`src/rtl/exec_sequencer.sv`:
```
// Three-cycle fetch/decode/execute sequencer for the 8-bit accumulator processor.
// Owns PC, IR, accumulator, carry flag and a 16x8 register file; drives the external ALU.
`ifndef ALU_ADD
`define ALU_ADD 3'd0
`define ALU_SUB 3'd1
`define ALU_AND 3'd2
`define ALU_OR  3'd3
`define ALU_XOR 3'd4
`define ALU_NOT 3'd5
`define ALU_LD  3'd6
`endif

module exec_sequencer (
  input  logic        clk,
  input  logic        rst_n,
  input  logic        run,
  output logic [7:0]  prog_addr,
  input  logic [11:0] prog_data,
  output logic [2:0]  alu_code,
  output logic [7:0]  alu_a,
  output logic [7:0]  alu_b,
  output logic        alu_ci,
  input  logic [7:0]  alu_out,
  input  logic        alu_co,
  output logic [7:0]  accu,
  output logic        carry,
  output logic        halted
);

  typedef enum logic [1:0] {
    ST_FETCH  = 2'd0,
    ST_DECODE = 2'd1,
    ST_EXEC   = 2'd2,
    ST_HALT   = 2'd3
  } state_t;

  state_t      state_r;
  logic [7:0]  pc_r;
  logic [11:0] ir_r;
  logic [7:0]  accu_r;
  logic        carry_r;
  logic        halted_r;
  logic [7:0]  regs_r [16];

  logic [3:0]  opc_s;
  logic [3:0]  ridx_s;
  logic [7:0]  rval_s;
  logic        is_alu_s;
  logic        taken_s;

  assign opc_s  = ir_r[11:8];
  assign ridx_s = ir_r[3:0];
  assign rval_s = regs_r[ridx_s];

  // Combinational opcode decode: ALU drive and branch condition from the current IR.
  always_comb begin
    alu_code = `ALU_ADD;
    alu_b    = 8'h00;
    alu_ci   = 1'b0;
    is_alu_s = 1'b1;
    taken_s  = 1'b0;
    case (opc_s)
      4'h1: alu_b = rval_s;
      4'h2: begin
        alu_b  = rval_s;
        alu_ci = carry_r;
      end
      4'h3: begin
        alu_code = `ALU_SUB;
        alu_b    = rval_s;
      end
      4'h4: begin
        alu_code = `ALU_SUB;
        alu_b    = rval_s;
        alu_ci   = carry_r;
      end
      4'h5: begin
        alu_code = `ALU_AND;
        alu_b    = rval_s;
      end
      4'h6: begin
        alu_code = `ALU_OR;
        alu_b    = rval_s;
      end
      4'h7: begin
        alu_code = `ALU_XOR;
        alu_b    = rval_s;
      end
      4'h8: begin
        alu_code = `ALU_NOT;
        alu_b    = rval_s;
      end
      4'h9: begin
        alu_code = `ALU_LD;
        alu_b    = rval_s;
      end
      4'hA: begin
        alu_code = `ALU_LD;
        alu_b    = ir_r[7:0];
      end
      4'hC: begin
        is_alu_s = 1'b0;
        taken_s  = 1'b1;
      end
      4'hD: begin
        is_alu_s = 1'b0;
        taken_s  = (accu_r == 8'h00);
      end
      4'hE: begin
        is_alu_s = 1'b0;
        taken_s  = carry_r;
      end
      default: is_alu_s = 1'b0;
    endcase
  end

  // Sequencer FSM with architectural state updates at the end of EXEC.
  always_ff @(posedge clk or negedge rst_n) begin
    if (!rst_n) begin
      state_r  <= ST_FETCH;
      pc_r     <= 8'h00;
      ir_r     <= 12'h000;
      accu_r   <= 8'h00;
      carry_r  <= 1'b0;
      halted_r <= 1'b0;
      for (int i = 0; i < 16; i++) begin
        regs_r[i] <= 8'h00;
      end
    end else begin
      case (state_r)
        ST_FETCH: begin
          if (run) begin
            state_r <= ST_DECODE;
          end else begin
            state_r <= ST_FETCH;
          end
        end
        ST_DECODE: begin
          ir_r    <= prog_data;
          pc_r    <= pc_r + 8'd1;
          state_r <= ST_EXEC;
        end
        ST_EXEC: begin
          if (is_alu_s) begin
            accu_r  <= alu_out;
            carry_r <= alu_co;
          end
          if (opc_s == 4'hB) begin
            regs_r[ridx_s] <= accu_r;
          end
          if (taken_s) begin
            pc_r <= ir_r[7:0];
          end
          if (opc_s == 4'hF) begin
            halted_r <= 1'b1;
            state_r  <= ST_HALT;
          end else begin
            state_r  <= ST_FETCH;
          end
        end
        ST_HALT: state_r <= ST_HALT;
        default: state_r <= ST_FETCH;
      endcase
    end
  end

  assign prog_addr = pc_r;
  assign alu_a     = accu_r;
  assign accu      = accu_r;
  assign carry     = carry_r;
  assign halted    = halted_r;

endmodule

```
`config.mk`:
```
export PLATFORM = ihp-sg13g2
export DESIGN_NAME = exec_sequencer
export DESIGN_NICKNAME = d
export VERILOG_FILES = /design/src/rtl/exec_sequencer.sv
export SDC_FILE = /design/constraint.sdc
export NUM_CORES = 1
export LEC_CHECK = 0
export CAP_MARGIN = 20
export CORE_MARGIN = 24
export CORE_UTILIZATION = 50
export CTS_BUF_LIST = sg13g2_buf_8 sg13g2_buf_16
export DETAILED_ROUTE_END_ITERATION = 7
export DONT_BUFFER_PORTS = 1
export GPL_ROUTABILITY_DRIVEN = 0
export PLACE_DENSITY = 0.68
export SLEW_MARGIN = 20
export SYNTH_ARGS = -nofsm -noshare
export SYNTH_HDL_FRONTEND = slang
export SYNTH_SLANG_ARGS = --single-unit
```
`constraint.sdc`:
```
create_clock -name clk -period 2 [get_ports clk]
set_input_delay 0.1 -clock clk [delete_from_list [all_inputs] [get_ports clk]]
set_output_delay 0.1 -clock clk [all_outputs]
set_load 0.01 [all_outputs]
```
==> results of run 1 <==
-- how the worst max path moves through the flow --
stage	endpoint	slack, ns	cells past startpoint
after detailed placement	prog_addr[6]	0.42	6
after global routing	alu_b[0]	0.01	5
after CTS	alu_b[0]	0.13	5
final	alu_b[3]	0.14	6
after global placement	regs_r[82]	0.52	5
after floorplan	alu_b[6]	0.81	6
-- worst max-delay path, stage by stage (launching register included) --
cell and delay (ns):
dfrbpq_1 0.22, buf_1 0.19, nor4_1 0.11, nand2b_1 0.15, nor2b_1 0.39, a22oi_1 0.18, nand3_1 0.15
-- area by class of cell --
cell class | count | area, um2
fill | 1271 | 11560
sequential | 160 | 7838
multi-input combinational | 336 | 5409
clock buffer | 49 | 1504
timing repair buffer | 77 | 796.5
inverter | 8 | 43.55
-- state kept, by name, indices dropped and copies added, names as in the netlist --
| register | flops |
|---|---|
| regs_r | 128 |
| carry | 1 |
| state_r | 2 |
| halted | 1 |
| prog_addr | 8 |
| accu | 8 |
| ir_r | 12 |
-- metrics by stage --
step,util (%),setup WS (ns)
finish,57.42,0.1363
detailed placement,50.38,0.4155
global route,57.42,0.01123
CTS,57.30,0.1324
global placement,50.38,0.5227
floorplan,-,0.8114
-- what timing repair did --
item | in CTS | in global routing
hold buffers | 23 | 2
resized for setup | 0 | 0
endpoints found under the hold margin | 23 | 4
-- per-layer routing --
| layer | part of all wire, % | up-vias |
|---|---|---|
| Metal5 | 0 | - |
| Metal1 | - | 2321 |
| Metal2 | 52 | 2351 |
| Metal4 | 1.7 | 0 |
| Metal3 | 47 | 59 |
-- cells by family (layout without fill, tap and decap cells) --
logic type | Yosys count | count (layout) | share of synthesized area [%]
xor gates and xnor gates | 2 | 2 | 0.2074
muxes | 185 | 185 | 28.54
DFF | 160 | 160 | 55.99
AOI/OAI and AO/OA | 45 | 45 | 3.198
and+or+nand+nor | 104 | 104 | 6.688
buffers and inverters | 73 | 134 | 5.379
-- power breakdown --
part,internal [mW],switching (mW)
logic,1.39,1.20
clock network,2.37,1.06
registers,5.23,0.456
total,8.99,2.71
-- placed cells by master, fill, tap and decap left out, types with 4 or more instances in the layout --
master,count
and3_1,5
nor2b_1,7
nor3_1,6
dfrbpq_1,160
or2_1,4
nand3_1,10
nand2b_1,5
buf_2,6
a22oi_1,13
buf_16,16
a21oi_1,10
dlygate4sd3_1,25
nand2_1,32
mux4_1,32
buf_1,46
nor2_1,18
buf_8,33
mux2_1,153
o21ai_1,18
inv_1,8
nor3_2,4
==> results_dict.tcl, run 1 <==
set metrics [dict create \
    status "finished, violations left" \
    violations "negative hold slack, max-fanout violations" \
    synthTopCellsByArea "dfrbpq_1 56%, mux2_1 20%, mux4_1 8.7%, buf_4 2.1%, buf_1 1.8%" \
    clock_latency_ns 0.37 \
    start_util_pct 51.56 \
    reg2reg_slack_ns 0.44 \
    clk_path_buf_depth 3 \
    slew_headroom_pct 81.70 \
    yosys.cell_types.count 32 \
    wl_metal2_um 12880 \
    synth_largest_area_cell "dfrbpq_1" \
    min_period_over_period_pct 93.19 \
    crit_fanout 8 \
    path_clk_slew_ns 0.03 \
    drc 0 \
    skew_ns 0.01242 \
    grt_max_degree 161 \
    fanout_violations 1 \
    final-hold-violation-count 115 \
    arrival_ns 1.76 \
    wire_per_inst_um 39.60 \
    design_area_um2 15590 \
    grt_pass1_vias 5034 \
    tns_ns 0 \
    grt_pass1_wl_um 37550 \
    ant_nets 0 \
    syn_to_final_growth_pct 11.37 \
    max_freq_mhz 536.6 \
    firstDrtPassIters 4 \
    rsz0062_at_grt "no" \
    vdd_drop_max_mv 7.230 \
    cts_sinks 160 \
    cts_tree "done" \
    worstRegToRegCells 6 \
    fin_crit_ns 1.864 \
    avgSynthCellArea_um2 24.60 \
    port-buffer-count 0 \
    metal3_wirelength_um 11640 \
    crit_start "ir_r[9]" \
    synth_top_area_share_pct 55.99 \
    antenna_found_initial 0 \
    ys_seq_area_share_pct 55.99 \
    dp_cells 556 \
    critPathLaunchType "flop" \
    final_cell_count_no_fill 630 \
    grt_use_metal4_pct 0.1733 \
    ys_warn_count 1 \
    power_mw 11.71 \
    reg2reg_from "accu[2]" \
    nNetsFinal 656 \
    via_count 4731 \
    vias_per_cell 7.510 \
    numCtsBuffers 49 \
    taps 0 \
    synth.most_common_cell "dfrbpq_1" \
    required_ns 1.90 \
    synth_area_um2 14000 \
    timing.rr.end "prog_addr[6]" \
    synthTopCellsByCount "160 x dfrbpq_1, 153 x mux2_1, 34 x buf_1" \
    slew_viol_final 0 \
    tightestPinTransition_ns 0.4588 \
    endpoint_kind "output pin" \
    whs_ns -0.1181 \
    diodes 0 \
    ys_seq_elements 160 \
    cts_setup_buffers 0 \
    routed_wl_um 24950 \
    powerDensity_nw_per_um2 750.8 \
    wl_metal4_um 427 \
    grt_overflow_total 0 \
    drive_gt1_share_pct 10.00 \
    metal2_usage_pct 17.52 \
    dieWidth_um 215.3 \
    drt_iter0_drc 229 \
    worst-setup-path-type "reg2out" \
    rows 43 \
    setup_violations 0 \
    maxCapViolCount 0 \
    leakage_nw 850.5 \
    htreeDepth 5 \
    hold_path.class "in2async" \
    die_area_um2 46370 \
    syn_inst 569 \
    core-area_um2 27150 \
    die_h_um 215.3 \
    metal3_usage_pct 11.83 \
    ios 62 \
    synth_ff_type "dfrbpq_1" \
    cts-root-buf "buf_8" \
    place_area_um2 13680 \
    grt_use_total_pct 7.227 \
    dpl.hpwl_um 16650 \
    busiest_layer "Metal2" \
    syn_nets 593 \
]
Power figures use the tool's default switching activity.
==> run 2: changes to the inputs <==
- clock period: 2 -> 1.8 ns (I/O delays scaled with it)
==> run 2 against run 1 <==
Compared with the run above:
- the run still ends with negative hold slack, max-fanout violations unresolved
- power grew 12%
- final area grew 1.4%
- flip-flop and latch count did not move
- core utilization up 0.82 points
- routed wire length decreased by 0.18%
- cell count up 3.2%
- worst hold slack got worse by 0.0092 ns
- worst setup slack got worse by 0.030 ns
- die area stayed put
- clock power up 10%
- non-clock buffer count rose by 20
- critical path type unchanged
- critical endpoint is now alu_b[7]
==> results_dict.tcl, run 2 (same netlist as run 1, synthesis figures left out) <==
set metrics [dict create \
    dp_cells 571 \
    whs_ns -0.1273 \
    start_util_pct 51.56 \
    grt_use_total_pct 7.219 \
    cpMaxStageDelayCell "mux4_1" \
    drt_iter0_drc 247 \
    final_cell_count_no_fill 650 \
    port-buffer-count 0 \
    vias_per_cell 7.351 \
    slew_headroom_pct 81.99 \
    ant_nets 0 \
    maxCapViolCount 0 \
    path_clk_slew_ns 0.03 \
    arrival_ns 1.60 \
    powerDensity_nw_per_um2 826.5 \
    reg2reg_from "ir_r[8]" \
    syn_to_final_growth_pct 12.96 \
    cts_tree "done" \
    hold_path.class "in2async" \
    drive_gt1_share_pct 11.54 \
    reg.largest.list "regs_r: 128 flops, ir_r: 12 flops" \
    final_common_cell "dfrbpq_1" \
    largest_register_ffs 128 \
    timing.rr.end "regs_r[49]" \
    routed_wl_um 24910 \
    endpoint_kind "output pin" \
    max_freq_mhz 590.6 \
    grt_max_degree 128 \
    wire_per_inst_um 38.32 \
    finalWorstSetupSlack_ns 0.1067 \
    grt_pass1_vias 5085 \
    status "finished, violations left" \
    fin_crit_ns 1.693 \
    fin_util_pct 58.25 \
    crit_fanout 8 \
    grt_overflow_total 0 \
    critPathLaunchType "flop" \
    cts-root-buf "buf_8" \
    dpl.hpwl_um 16880 \
    max_flop_register "regs_r" \
    fanout_violations 1 \
    via_count 4778 \
    clock_latency_ns 0.37 \
    vdd_drop_max_mv 28.66 \
    layout_common_cells "160 x dfrbpq_1, 153 x mux2_1, 57 x buf_1" \
    htreeDepth 5 \
    grt_pass1_wl_um 37750 \
    antenna_found_initial 0 \
    diodes 0 \
    required_ns 1.71 \
    cts_sinks 160 \
    drc 0 \
    die_h_um 215.3 \
    crit_chain "buf_4 -> buf_2 -> mux4_1 -> mux2_1 -> nand2_1 -> nand3_1" \
    worstRegToRegCells 5 \
    clk_path_buf_depth 3 \
    rows 43 \
    reg2reg_slack_ns 0.31 \
    place_ws_ns 0.3189 \
    skew_ns 0.005511 \
    firstDrtPassIters 4 \
    nNetsFinal 676 \
    taps 0 \
    worst-setup-path-type "reg2out" \
    tightestPinTransition_ns 0.4515 \
    slew_viol_final 0 \
    tns_ns 0 \
    leakage_nw 840.8 \
    ios 62 \
    numCtsBuffers 49 \
    violations "negative hold slack, max-fanout violations" \
    core-area_um2 27150 \
    die_area_um2 46370 \
    final-hold-violation-count 119 \
    setup_violations 0 \
    min_period_over_period_pct 94.07 \
    dieWidth_um 215.3 \
    cp_slowest_stage_delay_ns 0.26 \
]
-- run 2: how the worst max path moves through the flow --
stage | slack, ns | end | cells past startpoint | startpoint
after floorplan | 0.61 | regs_r[10] | 7 | ir_r[10]
after global placement | 0.34 | alu_b[3] | 5 | ir_r[0]
after detailed placement | 0.32 | regs_r[24] | 5 | state_r[1]
after CTS | 0.02 | alu_b[1] | 7 | ir_r[9]
after global routing | -0.007 | alu_b[1] | 7 | ir_r[0]
final | 0.11 | alu_b[7] | 6 | ir_r[1]
-- run 2: power by group --
group	total, mW	switching, mW	internal [mW]
Clock	3.79	1.16	2.63
Combinational	3.06	1.45	1.61
Sequential	6.22	0.401	5.81
-- run 2: routing by layer --
metal   GRT usage [%]  wire length [um]  vias to the layer above
Metal2          17.79             12460                     2304
Metal3          11.73             11630                      104
Metal1              -                 -                     2368
Metal5              0                65                        -
Metal4              0               755                        2
-- run 2: cell type report --
cell class	count	area [um2]
fillers	1254	11340
repair buffers	97	997.9
clock buffers	49	1504
inverters	8	43.55
flip-flops and latches	160	7838
multi-input cells	336	5431
-- run 2: worst max-delay path, delay by kind of cell, from the launching register on --
family / cells / cell delay (ns)
flip-flops: 1 / 0.23
buffers and inverters: 2 / 0.34
multiplexers: 2 / 0.41
AND/OR/NAND/NOR: 2 / 0.25
-- run 2: repair_timing --
action	in CTS	in global routing
endpoints found under the setup margin	1	8
setup buffers	0	0
resized for setup	1	9
hold buffers	25	1
hold endpoints to repair	47	5
pin swaps	0	2
-- run 2: through the flow --
stage / total power [mW] / area [um2]
after global routing: 13.57 / 15810
after detailed placement: 9.248 / 13820
final: 13.07 / 15810
after floorplan: 8.604 / 14000
after CTS: 13.10 / 15730
after global placement: 9.186 / 13820
==> run 3: changes to the inputs <==
--- a/constraint.sdc
+++ b/constraint.sdc
@@ -3,2 +3,2 @@
 set_output_delay 0.09 -clock clk [all_outputs]
-set_load 0.01 [all_outputs]
+set_load 0.05 [all_outputs]
==> run 3 against run 2 <==
Compared with the run above:
- the run still ends with negative hold slack, max-fanout violations unresolved
- worst setup slack worse by 0.014 ns
- worst hold slack worse by 0.0031 ns
- non-clock buffer count up 8
- cell count up 1.2%
- first-iteration DRC count down 9.3%
- largest cell class unchanged
==> results_dict.tcl, run 3 (same netlist as run 1, synthesis figures left out) <==
set metrics [dict create \
    arrival_ns 1.62 \
    leakage_nw 835.3 \
    worst-setup-path-type "reg2out" \
    endpoint_kind "output pin" \
    cts_setup_buffers 0 \
    dp_cells 580 \
    metal3_wirelength_um 11910 \
    die_area_um2 46370 \
    largest_register_ffs 128 \
    wire_per_inst_um 38.66 \
    via_count 4784 \
    nNetsFinal 684 \
    p_int_mw 10.13 \
    ant_nets 0 \
    p_sw_share_pct 26.23 \
    vdd_drop_max_mv 8.787 \
    violations "negative hold slack, max-fanout violations" \
    dpl.hpwl_um 16890 \
    maxCapViolCount 0 \
    design_area_um2 15960 \
    grt_use_total_pct 7.297 \
    antenna_found_initial 0 \
    clk_path_buf_depth 3 \
    fin_crit_ns 1.707 \
    start_util_pct 51.56 \
    cp_slowest_stage_delay_ns 0.22 \
    core-area_um2 27150 \
    required_ns 1.71 \
    metal2_usage_pct 17.58 \
    diodes 0 \
    slew_viol_final 0 \
    path_clk_slew_ns 0.03 \
    crit_chain "buf_1 -> nor4_1 -> nand2b_2 -> nor2b_2 -> a22oi_1 -> nand3_1 -> buf_4" \
    cts_sinks 160 \
    port-buffer-count 0 \
    final_cell_count_no_fill 658 \
    whs_ns -0.1303 \
    crit_fanout 8 \
    routed_wl_um 25440 \
    cts-root-buf "buf_8" \
    htreeDepth 5 \
    busiest_layer "Metal2" \
    p_sw_mw 3.600 \
    drive_gt1_share_pct 12.92 \
    skew_ns 0.01043 \
    final-hold-violation-count 118 \
    critPathLaunchType "flop" \
    die_h_um 215.3 \
    cts_tree "done" \
    slew_headroom_pct 76.46 \
    min_period_over_period_pct 94.84 \
    syn_to_final_growth_pct 13.97 \
    cpMaxStageDelayCell "nor4_1" \
    ios 62 \
    crit_family "simple AND/OR/NAND/NOR gates" \
    wl_metal4_um 398 \
    grt_pass1_vias 5070 \
    fin_util_pct 58.77 \
    grt_pass1_wl_um 38250 \
    crit_buf_inv 2 \
    status "finished, violations left" \
    max_freq_mhz 585.8 \
    place_area_um2 13920 \
    hold_path.class "in2async" \
    drc 0 \
    rows 43 \
    clock_latency_ns 0.37 \
    metal3_usage_pct 12.17 \
    fanout_violations 2 \
    setup_violations 0 \
    vias_per_cell 7.271 \
    layout_common_cells "159 x dfrbpq_1, 153 x mux2_1, 55 x buf_1" \
    seq_power_share_pct 46.6 \
    grt_max_degree 147 \
    drt_iter0_drc 224 \
    reg.largest.list "regs_r: 128 flops, ir_r: 12 flops" \
    numCtsBuffers 49 \
    grt_use_metal4_pct 0 \
    powerDensity_nw_per_um2 860.3 \
    grt_overflow_total 0 \
    comb_power_share_pct 25.7 \
    max_flop_register "regs_r" \
    wl_metal2_um 13070 \
    dieWidth_um 215.3 \
    taps 0 \
    clkPwrFrac_pct 27.7 \
    final_common_cell "dfrbpq_1" \
    tightestPinTransition_ns 0.5902 \
    firstDrtPassIters 4 \
]
[run 3: cell types whose count changed in the layout (fill, tap and decap cells not counted), sizes merged]
cell,change
dlygate4sd3,+2
buf,+6
[run 3: worst register-to-register path, stage by stage (launching register included)]
cell	delay [ns]
dfrbpq_1	0.27
nand2_2	0.14
or3_1	0.21
nor3_2	0.14
nand2_1	0.44
mux2_1	0.24
[run 3: layout make-up]
class | instances | area [um2]
inverters | 8 | 43.55
flip-flops and latches | 160 | 7840
multi-input cells | 336 | 5429
fillers | 1242 | 11190
repair buffers | 105 | 1139
clock buffers | 49 | 1504
[run 3: repair_timing]
action,4_1_cts,5_1_grt
pin swaps,0,1
hold buffers,25,3
setup endpoints to repair,6,8
gates resized for setup,4,11
endpoints found under the hold margin,34,19
gates cloned,0,0
[run 3: final timing paths]
| check | to | cells after the start | startpoint | slack [ns] |
|---|---|---|---|---|
| worst min register to register | regs_r[47] | 1 | regs_r[47] | 0.32 |
| min in group clk | carry | 3 | alu_co | 0.19 |
| worst min-delay path | regs_r[56] | 0 | rst_n | -0.13 |
| worst max register to register | regs_r[53] | 5 | ir_r[8] | 0.24 |
| max in group asynchronous | regs_r[3] | 1 | rst_n | 1.05 |
| worst max-delay path | alu_b[1] | 7 | ir_r[11] | 0.09 |
[run 3: power groups by stage]
stage / Combinational (mW) / Clock [mW] / Sequential, mW
finish: 3.53 / 3.80 / 6.40
detailed placement: 3.40 / 0 / 6.43
CTS: 3.48 / 3.82 / 6.39
global route: 3.75 / 3.96 / 6.46
floorplan: 2.79 / 0 / 6.36
global placement: 3.36 / 0 / 6.41
[run 3: routing by layer]
layer | up-vias | share of wire (%)
Metal1 | 2378 | -
Metal2 | 2332 | 51
Metal3 | 72 | 47
Metal4 | 2 | 1.6
Metal5 | - | 0.23
[run 3: metrics by stage]
| stage | hold WS [ns] | setup TNS, ns | setup WS (ns) | power [mW] |
|---|---|---|---|---|
| 6_report | -0.1303 | 0 | 0.09294 | 13.73 |
| 4_1_cts | 0.01604 | 0 | 0.01989 | 13.69 |
| 3_3_place_gp | 0.1921 | 0 | 0.3127 | 9.761 |
| 2_1_floorplan | 0.1856 | 0 | 0.3777 | 9.148 |
| 3_5_place_dp | 0.1933 | 0 | 0.3219 | 9.831 |
| 5_1_grt | 0.004585 | -0.04007 | -0.01633 | 14.18 |
